The PDK used here is ASAP7 with modified .lib files: the timing, capacitance and power values were changed, while the .lef, .gds and wire RC files are unchanged. All results below are for the modified .lib, and differ from what the original PDK gives.

## config.mk

```make
export PLATFORM = asap7
export DESIGN_NAME = operand_entry
export DESIGN_NICKNAME = d
export VERILOG_FILES = /design/src/rtl/operand_entry.sv
export SDC_FILE = /design/constraint.sdc
export NUM_CORES = 1
export LEC_CHECK = 0
export BUFFER_PORTS_ARGS = -buffer_cell BUFx2_ASAP7_75t_R
export CAP_MARGIN = 10
export CORE_MARGIN = 3
export CORE_UTILIZATION = 40
export CORNER = TC
export CTS_BUF_LIST = BUFx4_ASAP7_75t_R BUFx8_ASAP7_75t_R BUFx16f_ASAP7_75t_R
export CTS_CLUSTER_DIAMETER = 50
export DETAILED_ROUTE_END_ITERATION = 6
export SLEW_MARGIN = 10
export SYNTH_ARGS = -nofsm -noshare
export SYNTH_HDL_FRONTEND = slang
export SYNTH_SLANG_ARGS = --single-unit
export TC_NLDM_LIB_FILES = /design/modified/asap7sc7p5t_AO_RVT_TT_nldm_211120.lib /design/modified/asap7sc7p5t_INVBUF_RVT_TT_nldm_220122.lib /design/modified/asap7sc7p5t_OA_RVT_TT_nldm_211120.lib /design/modified/asap7sc7p5t_SIMPLE_RVT_TT_nldm_211120.lib /design/modified/asap7sc7p5t_SEQ_RVT_TT_nldm_220123.lib
export TNS_END_PERCENT = 30
```

## constraint.sdc

```tcl
# times in ps, capacitances in fF
create_clock -name clk -period 560 [get_ports clk]
set_input_delay 56 -clock clk [delete_from_list [all_inputs] [get_ports clk]]
set_output_delay 56 -clock clk [all_outputs]
set_load 1 [all_outputs]
```

## src/rtl/operand_entry.sv

```systemverilog
// operand_entry: keypad operand entry controller.
// Synchronises and debounces a raw key request, executes one hex-digit or
// edit/commit command per press, and loads the typed value into the A or B
// operand register with a single-cycle load strobe.
module operand_entry #(
    parameter int HOLDOFF = 16
) (
    input  logic        clk,
    input  logic        rst_n,
    input  logic        key_req,
    input  logic [4:0]  key_code,
    output logic [31:0] entry,
    output logic [3:0]  ndig,
    output logic        full,
    output logic [31:0] A,
    output logic [31:0] B,
    output logic        ld_a,
    output logic        ld_b,
    output logic        err
);

    localparam int CW = (HOLDOFF > 1) ? $clog2(HOLDOFF) : 1;

    localparam logic [4:0] KEY_BS    = 5'h10;
    localparam logic [4:0] KEY_CLR   = 5'h11;
    localparam logic [4:0] KEY_COM_A = 5'h12;
    localparam logic [4:0] KEY_COM_B = 5'h13;

    typedef enum logic [1:0] {
        IDLE,
        HOLD,
        WAIT_REL
    } state_t;

    state_t          state, state_nx;
    logic [CW-1:0]   cnt, cnt_nx;
    logic            req_m, req_s;
    logic            exec;

    logic [31:0]     entry_nx, a_nx, b_nx;
    logic [3:0]      ndig_nx;
    logic            ld_a_nx, ld_b_nx, err_nx;

    // Two-stage synchroniser for the asynchronous key request.
    always_ff @(posedge clk or negedge rst_n) begin
        if (!rst_n) begin
            // NOTE: both stages reset to 1 so a key held through reset looks
            // like an old press that must be released before the next one.
            req_m <= 1'b1;
            req_s <= 1'b1;
        end else begin
            // NOTE: non-blocking assignments make req_s take the old req_m;
            // blocking ones would collapse the two stages into one.
            req_m <= key_req;
            req_s <= req_m;
        end
    end

    // Debounce FSM state and hold-off counter registers.
    always_ff @(posedge clk or negedge rst_n) begin
        if (!rst_n) begin
            state <= WAIT_REL;
            cnt   <= '0;
        end else begin
            state <= state_nx;
            cnt   <= cnt_nx;
        end
    end

    // Debounce next-state logic: accept a press in IDLE, then hold off and
    // wait for release before accepting the next one.
    always_comb begin
        // NOTE: every output of this block gets a default first, so no path
        // leaves a value unassigned and no latch is inferred.
        state_nx = state;
        cnt_nx   = cnt;
        exec     = 1'b0;
        case (state)
            IDLE: begin
                if (req_s) begin
                    exec     = 1'b1;
                    cnt_nx   = CW'(HOLDOFF - 1);
                    state_nx = HOLD;
                end
            end
            HOLD: begin
                if (cnt == '0) begin
                    state_nx = WAIT_REL;
                end else begin
                    cnt_nx = cnt - CW'(1);
                end
            end
            WAIT_REL: begin
                if (!req_s) begin
                    state_nx = IDLE;
                end
            end
            default: state_nx = WAIT_REL;
        endcase
    end

    // Key action decode: compute the next entry/operand values and strobes.
    always_comb begin
        entry_nx = entry;
        ndig_nx  = ndig;
        a_nx     = A;
        b_nx     = B;
        ld_a_nx  = 1'b0;
        ld_b_nx  = 1'b0;
        err_nx   = 1'b0;
        if (exec) begin
            if (!key_code[4]) begin
                if (ndig != 4'd8) begin
                    entry_nx = {entry[27:0], key_code[3:0]};
                    ndig_nx  = ndig + 4'd1;
                end else begin
                    err_nx = 1'b1;
                end
            end else begin
                case (key_code)
                    KEY_BS: begin
                        if (ndig != 4'd0) begin
                            entry_nx = entry >> 4;
                            ndig_nx  = ndig - 4'd1;
                        end else begin
                            err_nx = 1'b1;
                        end
                    end
                    KEY_CLR: begin
                        entry_nx = '0;
                        ndig_nx  = '0;
                    end
                    KEY_COM_A: begin
                        a_nx     = entry;
                        ld_a_nx  = 1'b1;
                        entry_nx = '0;
                        ndig_nx  = '0;
                    end
                    KEY_COM_B: begin
                        b_nx     = entry;
                        ld_b_nx  = 1'b1;
                        entry_nx = '0;
                        ndig_nx  = '0;
                    end
                    default: err_nx = 1'b1;
                endcase
            end
        end
    end

    // Registered entry, operands and strobes; strobes and operand updates
    // share an edge so a consumer sampling on ld_a/ld_b sees the new value.
    always_ff @(posedge clk or negedge rst_n) begin
        if (!rst_n) begin
            entry <= '0;
            ndig  <= '0;
            A     <= '0;
            B     <= '0;
            ld_a  <= 1'b0;
            ld_b  <= 1'b0;
            err   <= 1'b0;
        end else begin
            entry <= entry_nx;
            ndig  <= ndig_nx;
            A     <= a_nx;
            B     <= b_nx;
            ld_a  <= ld_a_nx;
            ld_b  <= ld_b_nx;
            err   <= err_nx;
        end
    end

    // Full flag decoded from the digit count register.
    assign full = (ndig == 4'd8);

endmodule

```

## asap7_excerpts/config.mk

```make
# Excerpt of asap7/config.mk
# A value set with ?= is a default, which the design's own settings replace.
export DONT_USE_CELLS          = *x1p*_ASAP7* *xp*_ASAP7*
export DONT_USE_CELLS          += SDF* ICG*
export PLACE_DENSITY ?= 0.60
export MIN_ROUTING_LAYER       ?= M2
export MIN_CLK_ROUTING_LAYER   ?= M4
export MAX_ROUTING_LAYER       ?= M7
```

## asap7_excerpts/tech.lef

```lef
# Excerpt of asap7/lef/asap7_tech_1x_201209.lef
LAYER M2
  TYPE ROUTING ;
  DIRECTION HORIZONTAL ;
  WIDTH 0.018 ;
  PITCH 0.045 0.036 ;
END M2
LAYER M3
  TYPE ROUTING ;
  DIRECTION VERTICAL ;
  PITCH 0.036 ;
  WIDTH 0.018 ;
END M3
LAYER M4
  TYPE ROUTING ;
  DIRECTION HORIZONTAL ;
  PITCH 0.048 ;
  WIDTH 0.024 ;
END M4
LAYER M5
  TYPE ROUTING ;
  DIRECTION VERTICAL ;
  PITCH 0.048 ;
  WIDTH 0.024 ;
END M5
LAYER M6
  TYPE ROUTING ;
  DIRECTION HORIZONTAL ;
  PITCH 0.064 ;
  WIDTH 0.032 ;
END M6
LAYER M7
  TYPE ROUTING ;
  DIRECTION VERTICAL ;
  PITCH 0.064 ;
  WIDTH 0.032 ;
  TYPE ROUTING ;
  DIRECTION VERTICAL ;
END M7
# Excerpt of asap7/lef/asap7sc7p5t_28_R_1x_220121a.lef
SITE asap7sc7p5t
  CLASS CORE ;
  SIZE 0.054 BY 0.270 ;
END asap7sc7p5t
```

## asap7_excerpts/setRC.tcl

```tcl
# Excerpt of asap7/setRC.tcl
# kohm/um and fF/um, for estimates until the routed wires are extracted.
set_layer_rc -layer M2 -resistance 4.62311E-02 -capacitance 1.84542E-01
set_layer_rc -layer M3 -resistance 3.63251E-02 -capacitance 1.53955E-01
set_layer_rc -layer M4 -resistance 2.03083E-02 -capacitance 1.89434E-01
set_layer_rc -layer M5 -resistance 1.93005E-02 -capacitance 1.71593E-01
set_layer_rc -layer M6 -resistance 1.18619E-02 -capacitance 1.76146E-01
set_layer_rc -layer M7 -resistance 1.25311E-02 -capacitance 1.47030E-01
set_wire_rc -signal -resistance 3.23151E-02 -capacitance 1.73323E-01
set_wire_rc -clock -resistance 5.13971E-02 -capacitance 1.44549E-01
```

## asap7_excerpts/modified/cells.lib

```liberty
/* modified .lib (not the original values) */
/* Excerpt of the modified library that the flow read. Cells: for some kinds of gate, the type with
   the most instances after synthesis (run 1). It also covers part of the worst setup path after
   synthesis (run 1). Some of that path's arcs have their delay table, with only the index points
   near the path's slews and loads. Where several tables fit an arc's edges, the slowest sets its
   delay; tables that set no delay on this path are left out. Further tables are examples, with
   their first few index points only. Units and nominal conditions, the same in each file, are given
   once. Everything else is left out. */
/* /design/modified/asap7sc7p5t_AO_RVT_TT_nldm_211120.lib (modified) */
library (asap7sc7p5t_AO_RVT_TT_nldm_211120) {
  delay_model : table_lookup;
  capacitive_load_unit (1,ff);
  leakage_power_unit : "1pW";
  time_unit : "1ps";
  voltage_unit : "1V";
  input_threshold_pct_fall : 50;
  input_threshold_pct_rise : 50;
  nom_voltage : 0.7;
  output_threshold_pct_fall : 50;
  output_threshold_pct_rise : 50;
  slew_lower_threshold_pct_fall : 10;
  slew_lower_threshold_pct_rise : 10;
  slew_upper_threshold_pct_fall : 90;
  slew_upper_threshold_pct_rise : 90;
  lu_table_template (delay_template_7x7_x1) {
    variable_1 : input_net_transition;
    variable_2 : total_output_net_capacitance;
  }
  cell (AO211x2_ASAP7_75t_R) {
    area : 0.23328;
    pin (Y) {
      direction : output;
      function : "(A1 * A2) + (B) + (C)";
      timing () {
        related_pin : "B";
        timing_sense : positive_unate;
        timing_type : combinational;
        when : "(A1 * !A2 * !C)";
        cell_rise (delay_template_7x7_x1) {
          index_1 ("40, 80, 160");
          index_2 ("5.76, 11.52");
          values ( \
            "71.4059, 90.3258", \
            "87.7114, 106.703", \
            "110.846, 130.091" \
          );
        }
      }
    }
    pin (A1) {
      direction : input;
      capacitance : 1.25747;
      rise_capacitance : 1.23672;
      fall_capacitance : 1.25747;
    }
    pin (A2) {
      direction : input;
      capacitance : 1.18482;
      rise_capacitance : 1.17426;
      fall_capacitance : 1.18482;
    }
    pin (B) {
      direction : input;
      capacitance : 1.13999;
      rise_capacitance : 1.12095;
      fall_capacitance : 1.13999;
    }
    pin (C) {
      direction : input;
      capacitance : 1.19522;
      rise_capacitance : 1.19522;
      fall_capacitance : 1.19268;
    }
  }
  cell (AOI21x1_ASAP7_75t_R) {
    area : 0.11664;
    leakage_power () {
      value : 181.551;
    }
    pin (Y) {
      direction : output;
      function : "(!A1 * !B) + (!A2 * !B)";
      timing () {
        related_pin : "A2";
        timing_sense : negative_unate;
        timing_type : combinational;
        cell_rise (delay_template_7x7_x1) {
          index_1 ("40, 80, 160");
          index_2 ("0.36, 0.72, 1.44");
          values ( \
            "25.2356, 28.459, 34.3833", \
            "32.2716, 36.5827, 43.9792", \
            "42.0769, 47.6615, 57.3923" \
          );
        }
      }
    }
    pin (A1) {
      direction : input;
      capacitance : 1.5464;
      rise_capacitance : 1.52737;
      fall_capacitance : 1.5464;
    }
    pin (A2) {
      direction : input;
      capacitance : 1.33897;
      rise_capacitance : 1.33897;
      fall_capacitance : 1.33783;
    }
    pin (B) {
      direction : input;
      capacitance : 1.57677;
      rise_capacitance : 1.57677;
      fall_capacitance : 1.57404;
    }
  }
}
/* /design/modified/asap7sc7p5t_INVBUF_RVT_TT_nldm_220122.lib (modified) */
library (asap7sc7p5t_INVBUF_RVT_TT_nldm_211120) {
  lu_table_template (delay_template_7x7_x1) {
    variable_1 : input_net_transition;
    variable_2 : total_output_net_capacitance;
  }
  cell (BUFx2_ASAP7_75t_R) {
    area : 0.0729;
    leakage_power () {
      value : 111.869;
    }
    pin (Y) {
      direction : output;
      function : "A";
    }
    pin (A) {
      direction : input;
      capacitance : 0.614421;
      rise_capacitance : 0.614421;
      fall_capacitance : 0.614364;
    }
  }
  cell (BUFx4f_ASAP7_75t_R) {
    area : 0.11664;
    pin (Y) {
      direction : output;
      function : "A";
      timing () {
        related_pin : "A";
        timing_sense : positive_unate;
        timing_type : combinational;
        cell_fall (delay_template_7x7_x1) {
          index_1 ("20, 40");
          index_2 ("5.76, 11.52, 23.04");
          values ( \
            "40.9865, 49.2146, 64.4528", \
            "51.0075, 59.3913, 74.7504" \
          );
        }
      }
    }
    pin (A) {
      direction : input;
      capacitance : 1.15482;
      rise_capacitance : 1.15482;
      fall_capacitance : 1.15431;
    }
  }
  cell (INVx1_ASAP7_75t_R) {
    area : 0.04374;
    leakage_power () {
      value : 65.4833;
    }
    pin (Y) {
      direction : output;
      function : "!A";
      timing () {
        related_pin : "A";
        timing_sense : negative_unate;
        timing_type : combinational;
        cell_rise (delay_template_7x7_x1) {
          index_1 ("5, 10");
          index_2 ("0.72, 1.44, 2.88");
          values ( \
            "8.77208, 12.4984, 19.7809", \
            "11.0482, 14.7522, 21.9874" \
          );
        }
      }
    }
    pin (A) {
      direction : input;
      capacitance : 0.762511;
      rise_capacitance : 0.762511;
      fall_capacitance : 0.762166;
    }
  }
}
/* /design/modified/asap7sc7p5t_OA_RVT_TT_nldm_211120.lib (modified) */
library (asap7sc7p5t_OA_RVT_TT_nldm_211120) {
  lu_table_template (delay_template_7x7_x1) {
    variable_1 : input_net_transition;
    variable_2 : total_output_net_capacitance;
  }
  power_lut_template (power_template_7x7_x1) {
    variable_1 : input_transition_time;
    variable_2 : total_output_net_capacitance;
  }
  cell (OA21x2_ASAP7_75t_R) {
    area : 0.10206;
    leakage_power () {
      value : 208.052;
    }
    pin (Y) {
      direction : output;
      function : "(A1 * B) + (A2 * B)";
      timing () {
        related_pin : "A1";
        timing_sense : positive_unate;
        timing_type : combinational;
        cell_rise (delay_template_7x7_x1) {
          index_1 ("5, 10, 20");
          index_2 ("1.44, 2.88, 5.76");
          values ( \
            "26.0833, 30.6437, 38.5592", \
            "27.964, 32.5214, 40.427", \
            "32.0575, 36.5457, 44.4652" \
          );
        }
      }
      internal_power () {
        related_pin : "B";
        when : "(!A1 * A2)";
        rise_power (power_template_7x7_x1) {
          index_1 ("5, 10, 20");
          index_2 ("1.44, 2.88");
          values ( \
            "0.205958, 0.215911", \
            "0.201568, 0.21122", \
            "0.196606, 0.201074" \
          );
        }
      }
    }
    pin (A1) {
      direction : input;
      capacitance : 0.582418;
      rise_capacitance : 0.574502;
      fall_capacitance : 0.582418;
    }
    pin (A2) {
      direction : input;
      capacitance : 0.614136;
      rise_capacitance : 0.61312;
      fall_capacitance : 0.614136;
    }
    pin (B) {
      direction : input;
      capacitance : 0.601287;
      rise_capacitance : 0.601287;
      fall_capacitance : 0.593367;
    }
  }
}
/* /design/modified/asap7sc7p5t_SIMPLE_RVT_TT_nldm_211120.lib (modified) */
library (asap7sc7p5t_SIMPLE_RVT_TT_nldm_211120) {
  lu_table_template (delay_template_7x7_x1) {
    variable_1 : input_net_transition;
    variable_2 : total_output_net_capacitance;
  }
  power_lut_template (power_template_7x7_x1) {
    variable_1 : input_transition_time;
    variable_2 : total_output_net_capacitance;
  }
  cell (AND3x1_ASAP7_75t_R) {
    area : 0.08748;
    leakage_power () {
      value : 149.125;
    }
    pin (Y) {
      direction : output;
      function : "(A * B * C)";
      timing () {
        related_pin : "A";
        timing_sense : positive_unate;
        timing_type : combinational;
        cell_rise (delay_template_7x7_x1) {
          index_1 ("5, 10");
          index_2 ("0.72, 1.44, 2.88");
          values ( \
            "27.379, 32.107, 40.1928", \
            "28.9988, 33.7859, 41.7788" \
          );
        }
      }
    }
    pin (A) {
      direction : input;
      capacitance : 0.884633;
      rise_capacitance : 0.883653;
      fall_capacitance : 0.884633;
    }
    pin (B) {
      direction : input;
      capacitance : 0.829523;
      rise_capacitance : 0.829523;
      fall_capacitance : 0.811652;
    }
    pin (C) {
      direction : input;
      capacitance : 0.828435;
      rise_capacitance : 0.828435;
      fall_capacitance : 0.808916;
    }
  }
  cell (NAND2x1_ASAP7_75t_R) {
    area : 0.08748;
    leakage_power () {
      value : 75.7255;
    }
    pin (Y) {
      direction : output;
      function : "(!A) + (!B)";
      internal_power () {
        related_pin : "B";
        rise_power (power_template_7x7_x1) {
          index_1 ("5, 10, 20");
          index_2 ("0.72, 1.44, 2.88");
          values ( \
            "0.209407, 0.217737, 0.224483", \
            "0.201168, 0.207695, 0.215244", \
            "0.193019, 0.197985, 0.205507" \
          );
        }
      }
    }
    pin (A) {
      direction : input;
      capacitance : 1.31694;
      rise_capacitance : 1.31694;
      fall_capacitance : 1.26878;
    }
    pin (B) {
      direction : input;
      capacitance : 1.31714;
      rise_capacitance : 1.31516;
      fall_capacitance : 1.31714;
    }
  }
  cell (NAND3x2_ASAP7_75t_R) {
    area : 0.2916;
    pin (Y) {
      direction : output;
      function : "(!A) + (!B) + (!C)";
      timing () {
        related_pin : "B";
        timing_sense : negative_unate;
        timing_type : combinational;
        cell_fall (delay_template_7x7_x1) {
          index_1 ("20, 40, 80, 160");
          index_2 ("2.88, 5.76, 11.52, 23.04");
          values ( \
            "25.5073, 33.2277, 47.6135, 76.2512", \
            "31.0993, 40.1714, 56.1731, 85.0655", \
            "38.4587, 50.277, 69.5097, 101.606", \
            "45.6575, 62.027, 88.031, 127.8" \
          );
        }
      }
      timing () {
        related_pin : "C";
        timing_sense : negative_unate;
        timing_type : combinational;
        cell_rise (delay_template_7x7_x1) {
          index_1 ("40, 80, 160, 320");
          index_2 ("2.88, 5.76");
          values ( \
            "53.7953, 64.6271", \
            "73.8263, 88.3694", \
            "102.565, 122.892", \
            "146.643, 172.704" \
          );
        }
      }
    }
    pin (A) {
      direction : input;
      capacitance : 3.51631;
      rise_capacitance : 3.5054;
      fall_capacitance : 3.51631;
    }
    pin (B) {
      direction : input;
      capacitance : 3.43721;
      rise_capacitance : 3.43721;
      fall_capacitance : 3.3018;
    }
    pin (C) {
      direction : input;
      capacitance : 3.17161;
      rise_capacitance : 3.17161;
      fall_capacitance : 3.01607;
    }
  }
  cell (NOR2x1_ASAP7_75t_R) {
    area : 0.08748;
    leakage_power () {
      value : 75.4978;
    }
    pin (Y) {
      direction : output;
      function : "(!A * !B)";
      timing () {
        related_pin : "A";
        timing_sense : negative_unate;
        timing_type : combinational;
        cell_rise (delay_template_7x7_x1) {
          index_1 ("5, 10, 20");
          index_2 ("0.72, 1.44");
          values ( \
            "15.1937, 19.7867", \
            "17.6552, 22.2845", \
            "21.5634, 26.7146" \
          );
        }
      }
    }
    pin (A) {
      direction : input;
      capacitance : 1.53208;
      rise_capacitance : 1.47453;
      fall_capacitance : 1.53208;
    }
    pin (B) {
      direction : input;
      capacitance : 1.55629;
      rise_capacitance : 1.55629;
      fall_capacitance : 1.55251;
    }
  }
  cell (OR3x1_ASAP7_75t_R) {
    area : 0.08748;
    leakage_power () {
      value : 138.301;
    }
    pin (Y) {
      direction : output;
      function : "(A) + (B) + (C)";
      timing () {
        related_pin : "A";
        timing_sense : positive_unate;
        timing_type : combinational;
        cell_rise (delay_template_7x7_x1) {
          index_1 ("5, 10");
          index_2 ("0.72, 1.44, 2.88");
          values ( \
            "14.7682, 18.1652, 24.6206", \
            "16.6282, 20.0187, 26.4844" \
          );
        }
      }
    }
    pin (A) {
      direction : input;
      capacitance : 0.875433;
      rise_capacitance : 0.875433;
      fall_capacitance : 0.87233;
    }
    pin (B) {
      direction : input;
      capacitance : 0.818532;
      rise_capacitance : 0.80178;
      fall_capacitance : 0.818532;
    }
    pin (C) {
      direction : input;
      capacitance : 0.818955;
      rise_capacitance : 0.80064;
      fall_capacitance : 0.818955;
    }
  }
  cell (TIEHIx1_ASAP7_75t_R) {
    area : 0.04374;
    leakage_power () {
      value : 0.710235;
    }
    pin (H) {
      direction : output;
      function : "1";
    }
  }
}
/* /design/modified/asap7sc7p5t_SEQ_RVT_TT_nldm_220123.lib (modified) */
library (asap7sc7p5t_SEQ_RVT_TT_nldm_220123) {
  lu_table_template (delay_template_7x7) {
    variable_1 : input_net_transition;
    variable_2 : total_output_net_capacitance;
  }
  power_lut_template (passive_power_template_7x1) {
    variable_1 : input_transition_time;
  }
  cell (DFFASRHQNx1_ASAP7_75t_R) {
    area : 0.37908;
    leakage_power () {
      value : 328.953;
    }
    pin (QN) {
      direction : output;
      function : "IQN";
      timing () {
        related_pin : "CLK";
        timing_sense : non_unate;
        timing_type : rising_edge;
        cell_fall (delay_template_7x7) {
          index_1 ("5, 10, 20");
          index_2 ("5.76, 11.52");
          values ( \
            "134.678, 170.774", \
            "137.565, 173.67", \
            "143.182, 179.29" \
          );
        }
      }
    }
    pin (CLK) {
      direction : input;
      capacitance : 0.499931;
      rise_capacitance : 0.499931;
      fall_capacitance : 0.497984;
      internal_power () {
        when : "(!D * !RESETN * !SETN * !QN)";
        rise_power (passive_power_template_7x1) {
          index_1 ("5, 10, 20");
          values ( \
            "0.323087, 0.319571, 0.313666" \
          );
        }
      }
    }
    pin (D) {
      direction : input;
      capacitance : 0.606613;
      rise_capacitance : 0.606613;
      fall_capacitance : 0.603455;
    }
    pin (RESETN) {
      direction : input;
      capacitance : 0.798973;
      rise_capacitance : 0.798973;
      fall_capacitance : 0.79631;
    }
    pin (SETN) {
      direction : input;
      capacitance : 1.16581;
      rise_capacitance : 1.16342;
      fall_capacitance : 1.16581;
    }
    ff (IQN,IQNN) {
      clear : "!SETN";
      clocked_on : "CLK";
      next_state : "!D";
      preset : "!RESETN";
    }
  }
}
```

# results with the modified .lib
; The excerpt's cells in the synthesized netlist (run 1)
[synth_cell_usage]
columns = lib_cell, n, total_area_um2
row1 = INVx1, 113, 4.943
row2 = DFFASRHQNx1, 111, 42.078
row3 = OA21x2, 72, 7.348
row4 = NAND2x1, 68, 5.949
row5 = AOI21x1, 25, 2.916
row6 = BUFx2, 24, 1.750
row7 = AND3x1, 11, 0.962
row8 = OR3x1, 9, 0.787
row9 = NOR2x1, 4, 0.350
row10 = BUFx4f, 3, 0.350
row11 = NAND3x2, 2, 0.583
row12 = AO211x2, 1, 0.233
row13 = TIEHIx1, 1, 0.044
row14 = other types (17), 69, 9.929
row15 = total, 513, 78.222

; Worst setup path after synthesis (run 1), arc by arc
; Ideal clock, no wire load.
[synth_path_start]
kind = register to register
launch_clk_at_ps = 0.0
[synth_path_arcs]
columns = lib_cell, arc, edges, input_transition_ps, fanout, load_fF, cell_delay_ps
row1 = DFFASRHQNx1, CLK to QN, rise to fall, 0.0, 5, 6.22, 134.7
row2 = NAND3x2, C to Y, fall to rise, 99.0, 5, 5.11, 92.9
row3 = AO211x2, B to Y, rise to rise, 96.6, 4, 6.28, 94.2
row4 = NAND3x2, B to Y, rise to fall, 54.8, 6, 6.87, 47.2
row5 = BUFx6f, A to Y, fall to fall, 58.6, 10, 9.31, 56.9
row6 = BUFx4f, A to Y, fall to fall, 26.7, 10, 13.38, 55.1
row7 = AOI21x1, A2 to Y, fall to rise, 42.9, 1, 0.61, 28.0
[synth_path_end]
t_arrival_ps = 509.1
required_ps = 521.7
slack_ps = 12.7

# results with the modified .lib
==> results.py, run 1 <==
metrics = {
    "pwr": {
        "vdd_drop_max_uv": 2340,
        "leakagePower_nw": 74.4,
        "powerDensity_nw_per_um2": 9800,
        "fin_total_pwr_mw": 0.946,
    },
    "sta": {
        "rsz0062_at_grt": "true",
        "final-setup-viol-count": 0,
        "max-slew-margin-rel": 0.285,
        "min_period_ps": 544,
        "hold_viol": 0,
        "worst_pin_slew_ps": 229,
        "finalCritPeriodShare": 0.972,
        "fin_skew_ps": 8.94,
        "drv_slew": 0,
        "clock.fmax_ghz": 1.84,
    },
    "synthesis": {
        "synth_xor_area_frac": 0,
        "ys_warn_count": 1,
        "synth_compound_area_frac": 0.233,
        "ys_types": 30,
        "syn_avg_cell_area_um2": 0.152,
        "yosysTopAreaCell": "DFFASRHQNx1",
        "yosys.area_share.simple": 0.127,
        "synth-seq-cells": 111,
        "netlist.area_leader.share": 0.538,
        "syn_inst": 513,
        "synthAdderAreaFrac": 0,
        "async_reset_ff_frac": 1.00,
        "synth_ff_type": "DFFASRHQNx1",
        "synth_area_um2": 78.2,
        "synth_comb_area_leader": "compound AO/OA/AOI/OAI gates",
        "synth_area_leaders": "DFFASRHQNx1 (54%), OA21x2 (9.4%), NAND2x1 (7.6%)",
        "ys_seq_area_frac": 0.538,
    },
    "clocking": {
        "cts_made_buffers": 9,
        "cts.htree.levels": 3,
        "clock-sinks": 111,
        "insertion_delay_ps": 115,
        "clockBufferDepth": 2,
        "cts_tree": "done",
        "cts.clk_slew.worst_paths_ps": 48,
        "root_buffer": "BUFx4",
    },
    "drt": {
        "wl_per_cell_um": 2.29,
        "ant_nets": 0,
        "num_vias": 5429,
        "drt-pass1-iter-count": 4,
        "wl_m3_um": 942,
        "vias_per_cell": 6.42,
        "drc": 0,
        "drt-m2-wl_um": 699,
        "drt_wl_total_um": 1930,
        "wl_m4_um": 213,
        "drt_iter0_drc": 101,
    },
    "cells_and_area": {
        "areaGrowthSynthToFinish_pct": 23.4,
        "final_common_cell": "BUFx2",
        "final_cells": 845,
        "fin_nets": 750,
        "final_cell_mix": "BUFx2 (120), INVx1 (112), DFFASRHQNx1 (111), TIEHIx1 (111), OA21x2 (72)",
        "n_antenna_cell": 0,
        "final_layout_size_suffix_gt1_frac": 0.325,
    },
    "place": {
        "gp_congestion": 0.553,
        "dp.cells": 813,
        "dpl.hpwl_um": 1430,
        "portBuffers": 111,
    },
    "grt": {
        "first_global_vias": 4842,
        "grt_start_max_net_pins": 66,
        "grt_pass1_wl_um": 2900,
        "grt_usage": 0.0573,
        "grt-ovfl-total": 0,
    },
    "job": {
        "maxCapViolCount": 0,
    },
    "setup_path": {
        "r2r_start": "ndig[2]",
        "start_kind": "flop",
        "cp_max_fo": 22,
        "critPathKind": "flop to flop",
        "crit_arrival_ps": 626,
        "rrSetupSlack_ps": 16,
        "end_kind": "flop",
        "r2r_end": "entry[27]",
        "required_ps": 642,
        "rr_worst_depth": 6,
    },
    "floorplanning": {
        "boundaryPins": 112,
        "rows": 50,
        "start_util": 0.416,
        "core_area_um2": 188,
        "die_y_um": 20.0,
        "die_w_um": 20.0,
        "die-area_um2": 399,
    },
    "hold_path": {
        "hold_path_class": "input port to flop",
        "worstHoldPathCells": 3,
        "hp-start": "key_code[1]",
        "min_to": "entry[1]",
    },
    "status": {
        "outcome": "completed",
    },
}
what timing repair did:
item / CTS / global route
endpoints found under the setup margin: 1 / 25
hold buffers: 8 / 3
setup buffers: 0 / 6
pin swaps: 0 / 2
gates cloned: 0 / 1
endpoints found under the hold margin: 64 / 5
state kept, by name, summed over array words and instances, names as in the netlist, 2 cells and up:
name,cells
ndig,4
entry,32
cnt,4
state,2
B,32
A,32
worst max-delay path: stages, from the launching register on:
cell and delay [ps]:
DFFASRHQNx1 141, NAND3x2 42, OR5x2 86, NAND3x2 75
BUFx12f 62, AOI221x1 49, AOI21x1 44
power breakdown:
part / switching [mW] / total [mW] / internal (mW)
clock network: 0.0793 / 0.112 / 0.0330
registers: 0.0990 / 0.485 / 0.386
logic: 0.196 / 0.349 / 0.152
per-stage QoR:
step,area (um^2),hold WS [ps],setup slack (ps),setup TNS [ps],utilization
after floorplan,83.0,11.5,12.7,0,-
after global placement,93.2,64.9,20.3,0,0.495
after detailed placement,93.2,65.1,9.27,0,0.495
after CTS,95.5,0.0462,3.90,0,0.508
after global routing,96.5,0.913,-5.93,-19.3,0.513
final,96.5,8.98,15.6,0,0.513
logic make-up (layout without fill, tap and decap cells):
group / after synthesis / after routing
buffers and inverters: 148 / 270
flip-flops: 111 / 111
other: 1 / 111
AND/OR/NAND/NOR: 107 / 107
AO/OA/AOI/OAI: 146 / 146
worst max-delay path by stage:
stage	slack, ps	cells after the start	end	from
floorplan	13	6	entry[15]	ndig[2]
global placement	20	6	entry[20]	ndig[0]
detailed placement	9	6	entry[21]	ndig[0]
CTS	4	6	entry[7]	ndig[0]
global route	-6	6	entry[23]	ndig[2]
finish	16	6	entry[27]	ndig[2]
synth_stat cells, drive strengths merged, types with 2 or more instances:
master       n
INV        113
OR2          2
OA21        72
NAND2       68
NAND3        2
AOI21       25
AND4         4
DFFASRHQN  111
AO32         2
OR3          9
NOR2         4
OAI21        7
AO21         7
AND3        11
AO221        5
BUF         35
AOI221      24
AND2         4
per-layer routing:
metal | vias to the layer above | global-route usage | part of all wire
M7 | - | 0 | 0
M6 | 0 | 0 | 0
M5 | 0 | 0.0188 | 0.040
M4 | 79 | 0.0292 | 0.11
M3 | 288 | 0.112 | 0.49
M2 | 3076 | 0.120 | 0.36
M1 | 1986 | - | -
area by class of cell:
| class | count | area, um^2 |
|---|---|---|
| Inverter | 113 | 4.96 |
| Sequential cell | 111 | 42.1 |
| Multi-Input combinational cell | 253 | 28.1 |
| Timing Repair Buffer | 143 | 12.1 |
| Tie cell | 111 | 4.86 |
| Tap cell | 100 | 2.92 |
| Clock inverter | 3 | 0.204 |
| Clock buffer | 11 | 1.34 |
| Fill cell | 1000 | 91.5 |
Note: power is estimated with default switching activity, not from simulation.
==> inputs of run 2 (changes only) <==
Clock period 560 ps to 653 ps, I/O delays scaled along.
# results with the modified .lib
==> results.py, run 2 (same netlist as run 1, synthesis figures left out) <==
metrics = {
    "floorplanning": {
        "die_y_um": 20.0,
        "rows": 50,
        "start_util": 0.416,
        "die_w_um": 20.0,
        "boundaryPins": 112,
        "core_area_um2": 188,
        "die-area_um2": 399,
    },
    "sta": {
        "fin_skew_ps": 9.09,
        "drv_slew": 0,
        "final-setup-viol-count": 0,
        "hold_ws_ps": -5.58,
        "min_period_ps": 587,
        "setup_tns_ps": 0,
        "finalCritPeriodShare": 0.900,
        "clock.fmax_ghz": 1.70,
        "hold_viol": 2,
        "max-slew-margin-rel": 0.115,
        "worst_pin_slew_ps": 283,
        "rsz0062_at_grt": "false",
    },
    "drt": {
        "wl_m4_um": 220,
        "vias_per_cell": 6.47,
        "drc": 0,
        "wl_per_cell_um": 2.28,
        "num_vias": 5379,
        "drt-pass1-iter-count": 4,
        "wl_m3_um": 921,
        "drt_iter0_drc": 106,
        "ant_nets": 0,
        "drt_wl_total_um": 1890,
        "drt-m2-wl_um": 683,
    },
    "setup_path": {
        "required_ps": 738,
        "r2r_end": "entry[18]",
        "end_kind": "flop",
        "critPathKind": "flop to flop",
        "start_kind": "flop",
        "rrSetupSlack_ps": 66,
        "r2r_start": "ndig[2]",
        "crit_arrival_ps": 672,
        "rr_worst_depth": 6,
        "cp_max_fo": 32,
    },
    "cells_and_area": {
        "multiInputGateArea_um2": 28.1,
        "final_cell_area_um2": 94.8,
        "n_antenna_cell": 0,
        "final_cells": 831,
        "largestRegisters": "A (32), B (32), entry (32)",
        "final_layout_size_suffix_gt1_frac": 0.312,
        "areaGrowthSynthToFinish_pct": 21.2,
        "final_cell_mix": "BUFx2 (115), INVx1 (112), DFFASRHQNx1 (111), TIEHIx1 (111), OA21x2 (72)",
        "final_common_cell": "BUFx2",
        "fillers": 1047,
        "seq_area_um2": 42.1,
        "fin_nets": 734,
    },
    "pwr": {
        "p_int_mw": 0.502,
        "leakagePower_nw": 70.6,
        "powerDensity_nw_per_um2": 8690,
        "net-switching-power_mw": 0.322,
        "vdd_drop_max_uv": 1980,
        "sw_frac_of_total": 0.391,
        "combPwrFrac": 0.356,
        "power_frac_seq": 0.505,
        "pwr-share-clk": 0.139,
    },
    "clocking": {
        "cts_tree": "done",
        "cts_resized": 0,
        "clock-sinks": 111,
        "insertion_delay_ps": 117,
        "cts.clk_slew.worst_paths_ps": 51,
        "postCtsSetupBuffers": 0,
        "clockBufferDepth": 2,
        "root_buffer": "BUFx4",
        "cts_made_buffers": 9,
        "cts.htree.levels": 3,
    },
    "status": {
        "outcome": "complete, but fails checks",
        "violations": "hold timing",
    },
    "grt": {
        "grt_pass1_wl_um": 2850,
        "grt-ovfl-total": 0,
        "first_global_vias": 4772,
        "grt_start_max_net_pins": 83,
        "grt_usage": 0.0561,
    },
    "place": {
        "portBuffers": 111,
        "dpl.hpwl_um": 1430,
        "dp.cells": 810,
        "placed_cell_area_um2": 92.3,
        "gp_congestion": 0.538,
    },
    "hold_path": {
        "hold_path_class": "input port to async pin",
    },
    "job": {
        "maxCapViolCount": 0,
    },
}
[run 2: critical path, cell delays in order, from the launching register on]
cell and delay, ps:
DFFASRHQNx1 160, NAND3x2 51, OR5x2 90, NAND3x2 45
BUFx6f 79, AOI221x1 69, AOI21x1 43
[run 2: how the worst max path moves through the flow]
stage,startpoint,to,cells after the start,slack (ps)
6_report,ndig[2],entry[18],6,66
2_1_floorplan,ndig[2],entry[15],6,106
4_1_cts,ndig[2],ndig[1],6,68
3_5_place_dp,ndig[2],ndig[1],6,73
3_3_place_gp,ndig[2],ndig[1],6,82
5_1_grt,ndig[2],entry[17],6,45
[run 2: per-stage QoR]
stage | hold slack, ps | power, mW | util | setup slack, ps
5_1_grt | 4.00 | 0.859 | 0.504 | 44.7
3_5_place_dp | 74.2 | 0.726 | 0.491 | 72.8
2_1_floorplan | 20.8 | 0.618 | - | 106
4_1_cts | 4.96 | 0.835 | 0.504 | 67.8
3_3_place_gp | 74.3 | 0.722 | 0.491 | 82.3
6_report | -5.58 | 0.824 | 0.504 | 65.6
[run 2: power by group through the flow]
stage | sequential (mW) | clock (mW) | combinational [mW]
2_1_floorplan | 0.406 | 0 | 0.213
6_report | 0.416 | 0.114 | 0.293
3_3_place_gp | 0.424 | 0 | 0.297
3_5_place_dp | 0.425 | 0 | 0.300
5_1_grt | 0.422 | 0.122 | 0.315
4_1_cts | 0.417 | 0.116 | 0.302
[run 2: cell type report]
type / count / share of cell area
tie cells: 111 / 0.0512
repair buffers: 127 / 0.102
well taps: 100 / 0.0308
clock inverters: 2 / 0.00169
flip-flops and latches: 111 / 0.444
multi-input cells: 253 / 0.297
clock buffers: 14 / 0.0212
inverters: 113 / 0.0523
[run 2: per-layer routing]
layer	global-route usage	up-vias	share of wire
M3	0.110	340	0.49
M5	0.0157	0	0.034
M2	0.118	2999	0.36
M7	0	-	0
M4	0.0292	84	0.12
M1	-	1956	-
M6	0	0	0
[run 2: what timing repair did]
| action | in CTS | in global routing |
|---|---|---|
| endpoints found under the setup margin | 0 | 0 |
| endpoints found under the hold margin | 30 | 0 |
| hold buffers | 5 | 0 |
==> inputs of run 3 (changes only) <==
Settings changed: CORE_UTILIZATION 40 to 57, PLACE_DENSITY_LB_ADDON set to 0.15.
# results with the modified .lib
==> results.py, run 3 (same netlist as run 1, synthesis figures left out) <==
metrics = {
    "place": {
        "dpl.hpwl_um": 1380,
        "gp_congestion": 0.545,
        "portBuffers": 111,
        "pre_cts_slack_ps": 50.5,
        "placed_cell_area_um2": 92.0,
    },
    "sta": {
        "setup_tns_ps": 0,
        "drv_slew": 0,
        "hold_viol": 0,
        "final-setup-viol-count": 0,
        "setup_slack_ps": 33.5,
        "fin_skew_ps": 8.72,
        "finalCritPeriodShare": 0.949,
        "max-slew-margin-rel": 0.320,
        "clock.fmax_ghz": 1.61,
        "min_period_ps": 619,
        "hold_ws_ps": 9.51,
        "rsz0062_at_grt": "false",
        "worst_pin_slew_ps": 218,
    },
    "drt": {
        "drc": 0,
        "drt_wl_total_um": 1780,
        "wl_per_cell_um": 2.17,
        "drt-pass1-iter-count": 3,
        "drt_iter0_drc": 132,
        "ant_nets": 0,
        "vias_per_cell": 6.58,
        "num_vias": 5397,
    },
    "setup_path": {
        "cp_max_fo": 22,
        "rrSetupSlack_ps": 34,
        "required_ps": 737,
        "critical_path.startpoint": "ndig[2]",
        "end_kind": "flop",
        "path_common_cell": "NAND3x2",
        "cp_num_buf_inv": 1,
        "critPathKind": "flop to flop",
        "cpLargestDelayFamily": "simple AND/OR/NAND/NOR gates",
        "r2r_end": "entry[16]",
        "crit_chain": "NAND3x2 > OR5x2 > NAND3x2 > BUFx6f > AOI221x1 > AOI21x1",
        "start_kind": "flop",
        "crit_arrival_ps": 703,
        "cpPeakStageDelay_ps": 163,
        "r2r_start": "ndig[2]",
        "critPathSlowestCell": "DFFASRHQNx1",
        "rr_worst_depth": 6,
    },
    "cells_and_area": {
        "final_cell_area_um2": 94.5,
        "final_cell_mix": "BUFx2 (116), INVx1 (112), DFFASRHQNx1 (111), TIEHIx1 (111), OA21x2 (72)",
        "areaGrowthSynthToFinish_pct": 20.9,
        "fillers": 705,
        "largestRegisters": "A (32), B (32), entry (32)",
        "final_layout_size_suffix_gt1_frac": 0.317,
        "fin_nets": 739,
        "n_antenna_cell": 0,
        "multiInputGateArea_um2": 28.1,
        "seq_area_um2": 42.1,
        "final_common_cell": "BUFx2",
    },
    "pwr": {
        "power_frac_seq": 0.510,
        "powerDensity_nw_per_um2": 8650,
        "vdd_drop_max_uv": 2790,
        "leakagePower_nw": 70.8,
        "sw_frac_of_total": 0.394,
        "combPwrFrac": 0.360,
        "p_int_mw": 0.495,
        "net-switching-power_mw": 0.322,
        "pwr-share-clk": 0.131,
    },
    "hold_path": {
        "min_to": "entry[29]",
        "hold_path_class": "input port to flop",
        "worstHoldPathCells": 3,
        "hp-start": "key_code[4]",
    },
    "floorplanning": {
        "start_util": 0.591,
        "rows": 42,
        "boundaryPins": 112,
        "core_area_um2": 132,
        "die_y_um": 17.7,
        "die-area_um2": 314,
        "die_w_um": 17.7,
    },
    "grt": {
        "use_m2": 0.142,
        "grt_pass1_wl_um": 2770,
        "grt-ovfl-total": 0,
        "grt_usage": 0.0687,
        "grt_util_m4": 0.0352,
        "globalRoute.busiestLayer": "M2",
        "grtUsagem3": 0.137,
        "first_global_vias": 4925,
        "grt_start_max_net_pins": 44,
    },
    "clocking": {
        "insertion_delay_ps": 117,
        "cts_made_buffers": 9,
        "cts_tree": "done",
        "clock-sinks": 111,
        "postCtsSetupBuffers": 0,
        "cts.htree.levels": 3,
        "cts.clk_slew.worst_paths_ps": 51,
        "postCtsHoldBufs": 7,
        "clockBufferDepth": 2,
        "root_buffer": "BUFx4",
    },
    "status": {
        "outcome": "completed",
    },
    "job": {
        "maxCapViolCount": 0,
    },
}
[run 3: how the worst max path moves through the flow]
stage | endpoint | slack, ps | depth (start not counted)
after detailed placement | entry[18] | 50 | 6
final | entry[16] | 34 | 6
after global placement | entry[18] | 69 | 6
after floorplan | entry[15] | 106 | 6
after global routing | entry[10] | 18 | 6
after CTS | entry[12] | 40 | 6
[run 3: per-stage QoR]
stage,power (mW),utilization,cells
after floorplan,0.618,-,623
after global placement,0.717,0.696,797
after detailed placement,0.722,0.696,797
after CTS,0.824,0.715,820
after global routing,0.849,0.715,820
final,0.817,0.715,820
[run 3: power groups by stage]
stage,sequential [mW],combinational [mW],clock (mW)
floorplan,0.406,0.213,0
global placement,0.424,0.294,0
detailed placement,0.425,0.297,0
CTS,0.416,0.300,0.107
global route,0.422,0.314,0.113
finish,0.417,0.294,0.107
[run 3: area by class of cell]
type | count | share of cell area
Tie cell | 111 | 0.0514
Clock inverter | 4 | 0.00278
Sequential cell | 111 | 0.445
Clock buffer | 12 | 0.0176
Tap cell | 84 | 0.0259
Timing Repair Buffer | 132 | 0.107
Multi-Input combinational cell | 253 | 0.298
Inverter | 113 | 0.0524
[run 3: routing by layer]
layer / share of wire / wire (um)
M5: 0.040 / 72
M3: 0.49 / 871
M6: 0 / 0
M7: 0 / 0
M4: 0.14 / 254
M2: 0.33 / 582
[run 3: tightest hold or removal path: stages]
cell and delay [ps]:
BUFx2 54, OR3x1 33, OAI21x1 10
